<file path="src/rtl/zigzag_serializer64x8bit.sv">
// Zigzag coefficient serializer: captures a 64-coefficient block and streams it out
// one coefficient per transfer, with a one-block pending buffer for gapless back-to-back.
//
// state  | meaning
// IDLE   | no block active, coef_valid low, waiting for a load
// STREAM | presenting active[index], advancing on each valid/ready transfer
module zigzag_serializer64x8bit #(
    parameter int DATA_WIDTH = 8,
    parameter int DEPTH      = 64
) (
    input  logic                          clock,
    input  logic                          reset_n,
    input  logic                          load_enable,
    input  logic [DATA_WIDTH*DEPTH-1:0]   zigzag_pix_in,
    output logic                          load_ready,
    output logic [DATA_WIDTH-1:0]         coef_out,
    output logic                          coef_valid,
    input  logic                          coef_ready,
    output logic [$clog2(DEPTH)-1:0]      coef_index,
    output logic                          coef_last,
    output logic                          busy,
    output logic                          load_overflow
);

    localparam int TOTAL = DATA_WIDTH * DEPTH;
    localparam int IW    = $clog2(DEPTH);
    localparam logic [IW-1:0] LAST_IDX = IW'(DEPTH - 1);

    typedef enum logic {
        IDLE   = 1'b0,
        STREAM = 1'b1
    } state_t;

    state_t            state_q, state_d;
    logic [IW-1:0]     index_q, index_d;
    logic [TOTAL-1:0]  active_q, active_d;
    logic [TOTAL-1:0]  pending_q, pending_d;
    logic              pending_full_q, pending_full_d;
    logic              overflow_q, overflow_d;
    logic              load_ok;
    logic              stream;
    logic [DATA_WIDTH-1:0] coef_sel;

    always_ff @(posedge clock or negedge reset_n) begin
        if (!reset_n) begin
            state_q        <= IDLE;
            index_q        <= '0;
            pending_full_q <= 1'b0;
            overflow_q     <= 1'b0;
        end else begin
            state_q        <= state_d;
            index_q        <= index_d;
            pending_full_q <= pending_full_d;
            overflow_q     <= overflow_d;
        end
    end

    // Data buffers carry no reset; the output gating below hides stale contents.
    always_ff @(posedge clock) begin
        active_q  <= active_d;
        pending_q <= pending_d;
    end

    always_comb begin
        state_d        = state_q;
        index_d        = index_q;
        active_d       = active_q;
        pending_d      = pending_q;
        pending_full_d = pending_full_q;
        overflow_d     = overflow_q;
        load_ok        = load_enable && !pending_full_q;

        if (load_enable && pending_full_q) begin
            overflow_d = 1'b1;
        end

        case (state_q)
            IDLE: begin
                if (load_ok) begin
                    active_d = zigzag_pix_in;
                    index_d  = '0;
                    state_d  = STREAM;
                end
            end
            STREAM: begin
                if (coef_ready && (index_q == LAST_IDX)) begin
                    index_d = '0;
                    if (pending_full_q) begin
                        active_d       = pending_q;
                        pending_full_d = 1'b0;
                    end else if (load_ok) begin
                        active_d = zigzag_pix_in;
                    end else begin
                        state_d = IDLE;
                    end
                end else begin
                    if (coef_ready) begin
                        index_d = index_q + IW'(1);
                    end
                    if (load_ok) begin
                        pending_d      = zigzag_pix_in;
                        pending_full_d = 1'b1;
                    end
                end
            end
            default: begin
                state_d = IDLE;
            end
        endcase
    end

    // Element k sits at the top of the bus for k=0 (DC first).
    always_comb begin
        coef_sel = '0;
        for (int k = 0; k < DEPTH; k++) begin
            if (index_q == IW'(k)) begin
                coef_sel = active_q[TOTAL-1-DATA_WIDTH*k -: DATA_WIDTH];
            end
        end
    end

    assign stream        = (state_q == STREAM);
    assign coef_valid    = stream;
    assign coef_out      = stream ? coef_sel : '0;
    assign coef_index    = index_q;
    assign coef_last     = stream && (index_q == LAST_IDX);
    assign busy          = stream || pending_full_q;
    assign load_ready    = !pending_full_q;
    assign load_overflow = overflow_q;

endmodule

</file>
<file path="config.mk">
export PLATFORM = asap7
export DESIGN_NAME = zigzag_serializer64x8bit
export DESIGN_NICKNAME = d
export VERILOG_FILES = /design/src/rtl/zigzag_serializer64x8bit.sv
export SDC_FILE = /design/constraint.sdc
export NUM_CORES = 2
export LEC_CHECK = 0
export BUFFER_PORTS_ARGS = -buffer_cell BUFx2_ASAP7_75t_R
export CORE_ASPECT_RATIO = 0.5
export CORE_UTILIZATION = 35
export CORNER = BC
export CTS_CLUSTER_DIAMETER = 20
export DETAILED_ROUTE_END_ITERATION = 10
export PLACE_DENSITY = 0.54
export SLEW_MARGIN = 5
export SYNTH_ARGS = -nofsm -noshare
export SYNTH_HDL_FRONTEND = slang
export SYNTH_SLANG_ARGS = --single-unit
</file>
<file path="constraint.sdc">
# times in ps, capacitances in fF
create_clock -name clock -period 365 [get_ports clock]
set_input_delay 73 -clock clock [delete_from_list [all_inputs] [get_ports clock]]
set_output_delay 73 -clock clock [all_outputs]
set_load 1 [all_outputs]
</file>
# Word level (Yosys, flattened, before mapping)
# Cells that the tools add are included.
# word_totals
register_bits,1033
latchBits,0
ramBits,0
romBits,0
input_bits,516
out_inout_bits,19
word_cells,165
n_memories,0
# op_classes
n_addsub,1
n_mul,0
div_mod_pow,0
order_cmp,0
eq_ne,66
n_shift,0
mux,79
n_bitwise,2
n_reduce_logical,11
# ops
cell,count
$mux 512,3
$pmux 512 s2,1
$mux 8,65
$eq 6x6->1 const B,32
$eq 6x5->1 const B,16
$eq 6x4->1 const B,8
$eq 6x3->1 const B,4
$mux 6,3
$eq 6x2->1 const B,2
$pmux 6 s2,1
$add 6x1->6 const B,1
$eq 6x1->1 const B,1
$logic_not 6->1,1
$mux 1,5
$logic_and 1x1->1,4
$reduce_and 2->1,2
$ne 3x2->1 const B,1
$reduce_and 3->1,1
$ne 2x1->1 const B,1
$ne 2x2->1 const B,1
$not 1->1,2
$pmux 1 s2,1
$reduce_bool 2->1,1
$logic_not 1->1,1
$logic_or 1x1->1,1

# Longest topological paths before layout
# logic_depth
depth_word,66
mapped_depth,14
ltp_nobuf,11

# Worst setup path before layout
# No wires, ideal clock.
# synth_timing
path_kind,register to output
from,reg index_q[5] (netlist: coef_index[5])
to,out coef_out[3]
arrival_ps,297.8
t_required_ps,292.0
path_slack_ps,-5.8
stages_incl_launch_ff,14
path_buffers,2
cell_sequence,DFFASRHQNx1 > BUFx6f > OR2x2 > BUFx3 > OR4x2 > OA22x2 > AND5x1 > AND4x1 > AND4x1 > AOI22x1 > OA211x2 > OA211x2 > OA211x2 > OA21x2
# synth_between
elab_chain_len,66
word_cells_on_any_way,129
cone_classes,eq/ne: 63; mux: 65; reduce/logical: 1
# synth_rtl
element,line_no,text
"start, declared",35,"logic [IW-1:0] index_q, index_d;"
"start signal, assigned",52,index_q <= index_d;
$logic_not 6->1,116,if (index_q == IW'(k)) begin
$mux 8 (63 in series),116,
$mux 8 (*),116,
$mux 8 (*),124,assign coef_out = stream ? coef_sel : '0;
"end, declared",16,"output logic [DATA_WIDTH-1:0] coef_out,"
# Mark *: on every way between the ends. The rest lies on a longest branch, timed or not.

# Final worst setup path
# layout_timing
from,reg index_q[2] (netlist: coef_index[2])
to,out coef_out[3]
# Same word-level chain as after synthesis.

==> metrics.csv <==
metric,value,unit
Residual DRC,0,
Max Root-Sink Buffers,3,
worst-margin pin slew,269,ps
fin crit period,482,ps
DR vias,52000,
Rel. slew slack,15.9,%
worst reg-to-reg setup slack,6,ps
PwrDens,10900,nW/µm²
GRT overflow,0,
Routed Antenna Nets,0,
Die Y,32.5,µm
GRT Resource Usage Total,13.1,%
Slew Limit Fails,0,
unrepaired setup endpoints after global routing,yes,
Crit path arrival time,409,ps
R2R Path End,pending_q[80],
kind of critical path,register to output pin,
Syn Area/Cell,0.138,µm²
M2 Routed Length,8090,µm
routed wl M3,11000,µm
CTS tree,done,
fmax,2.07,GHz
"FFs w/ async S/R, synth",0.871,%
share of cells above drive strength 1,27.5,%
startpoint types,register,
failing checks,negative setup slack,
Pre-Repair DR Iteration Count,7,
Antenna Cells,0,
pre-CTS setup slack,-40.7,ps
worst r2r src,coef_index[1],
die area,2050,µm²
vias in the first global route,45900,
worst-skew pair later-pin latency,78,ps
CP max-delay cell,DFFASRHQNx1,
Area Overhead vs Synth,15.0,%
"Cell Area, Synth",650,µm²
Pwr Total,8.19,mW
Critical Path Fanout Max,8,
final number of hold-violating endpoints,0,
delay of the slowest cell on the worst path,43,ps
final wirelength,23400,µm
"Period Utilization, post-route",132,%
# setup viols final,9,
CP required,292,ps
largest net degree at the start of global routing,129,
Max Clock Skew,10.2,ps
ys flop type,DFFHQNx1,
"most used cell, CP",OA211x2,
Hold Crit Endpoint,pending_q[452],
"Reg clk slew, reported paths",19,ps
Routed wire per std cell,4.07,µm
Gate Count Post-Synth,4699,
final setup margin,-117,ps
M4 Wirelength,3080,µm
sequential area share after synthesis,46.4,%
status,finished with violations,
hold depth,2,
root buf cell,BUFx16f,
core region area,1840,µm²
Yosys Warn Count,1,
worst hold start,zigzag_pix_in[452],
hold crit path type,input pin to register,
port bufs,534,
VDD IR max,6.41,mV
starting density of the core,35.3,%
DR vias/cell,9.02,
clk sink count,1033,
Leak,530,nW
Synth Register Bits,1033,
htree depth,2,
1st-iter DRT viols,1959,
Die W,63.0,µm
CTS Buf Count,48,
Nets,5905,
"Cell Chain, Critical Path",BUFx6f > BUFx6f > OR4x1 > BUFx3 > OR2x2 > OA211x2 > AND4x1 > AND4x1 > AOI22x1 > OA211x2 > OA211x2 > OA211x2 > OA21x2 > BUFx3,
post-detail-place hpwl,18100,µm
MaxCap Viol Count,0,
Sum Neg Setup Slack,-816,ps
first-pass GRT wire length,31500,µm
Synth cell types,41,
row count,112,
RePlAce Congestion,0.716,
I/O pin cnt,535,
length in cells of the worst reg-to-reg path,11,
CP Capture Type,output pin,
## Yosys cell counts (all sizes together) (7+ instances only)
cell,number,area [µm²]
DFFHQN,1024,299
INV,580,25.5
AO21,529,46.3
NOR2,524,45.8
AO32,516,60.2
BUF,479,36.6
AOI22,466,67.9
OR3,122,10.7
OA33,111,16.2
AO22,47,6.17
AND4,43,4.39
OR2,39,3.41
OA21,38,3.88
OA211,35,4.08
OA22,27,3.94
AND5,21,2.45
NAND2,16,1.52
OR4,12,1.24
AO221,10,1.46
OA222,10,1.75
DFFASRHQN,9,3.41
OAI21,9,1.05
AND2,7,0.612
AND3,7,0.612
## sequential cells by signal, summed over array words and instances (netlist names)
register / flops
active_q: 512
coef_index: 6
pending_full_q: 1
load_overflow: 1
pending_q: 512
coef_valid: 1
## cell type report
cell class              count  area, µm²
repair buffers           1110       95.4
fillers                  8609       1090
well taps                 338       9.86
clock buffers              70       25.4
flip-flops and latches   1033        302
inverters                 580       25.6
tie cells                   9      0.394
clock inverters            13       1.50
multi-input cells        2607        288
## timing repair
action / in CTS / in global routing
setup endpoints to repair: 10 / 10
pin swaps: 33 / 47
cloned: 3 / 6
hold buffers: 254 / 0
setup buffers: 10 / 15
resized for setup: 40 / 52
hold endpoints to repair: 261 / 0
## cells by family after synthesis
family	Yosys count	synth area share, %
buffers and inverters	1059	9.56
xor gates and xnor gates	3	0.0740
AOI/OAI and AO/OA	1808	33.0
and+or+nand+nor	795	11.0
DFF	1033	46.4
other	1	0.00673
## worst max-delay path by stage
| stage | startpoint | end | slack (ps) | depth (start not counted) |
|---|---|---|---|---|
| final | coef_index[2] | coef_out[3] | -117 | 14 |
| after global routing | coef_index[5] | coef_out[0] | -129 | 13 |
| after CTS | coef_index[3] | coef_out[3] | -126 | 14 |
| after detailed placement | coef_index[3] | coef_out[3] | -41 | 14 |
| after global placement | coef_index[3] | coef_out[3] | -40 | 14 |
| after floorplan | coef_index[5] | coef_out[3] | -0.4 | 13 |
## report_power, final
| group | internal (mW) | switching [mW] | leakage (nW) | total [mW] |
|---|---|---|---|---|
| clock | 2.10 | 1.55 | 27.0 | 3.65 |
| sequential | 4.22 | 0 | 129 | 4.22 |
| combinational | 0.159 | 0.157 | 374 | 0.316 |
## critical path: cells and delay by family, from the launching register on
kind            cells  cell delay (ps)
buf+inv             4               66
simple gates        4               92
flops               1               43
compound gates      6              126
## cell usage in the layout (no fill, tap or decap), drive strengths merged, types with 2 or more instances in the layout
cell type	count
AO22	47
AND2	7
OA211	35
AND5	21
NAND2	17
OR2	39
DFFASRHQN	9
AO222	2
OA222	10
OA33	111
OR5	3
XNOR2	3
AND3	7
OAI22	3
AOI21	3
BUF	1180
OA21	38
AO21	529
TIEHI	9
NOR2	524
DFFHQN	1024
OAI21	9
OR3	122
AOI22	466
AO32	516
INV	592
AND4	43
OR4	12
OA22	27
AO221	10
## per-layer routing
layer  global-route usage (%)  up-vias  part of all wire [%]
M4                       6.06      866                    13
M3                       26.4     4127                    47
M7                      0.112        -                 0.085
M2                       27.9    28300                    35
M5                       3.15       70                   4.5
M1                          -    18600                     -
M6                      0.456       10                  0.58
## stage by stage
step	hold slack [ps]	util (%)	cell area, µm²	std cells
finish	11.1	40.6	748	5760
floorplan	33.6	-	651	4707
global route	3.17	40.6	748	5760
detailed placement	35.3	37.7	695	5389
global placement	35.5	37.7	695	5389
CTS	0.0397	40.4	744	5739
(Power assumes the default switching activity.)
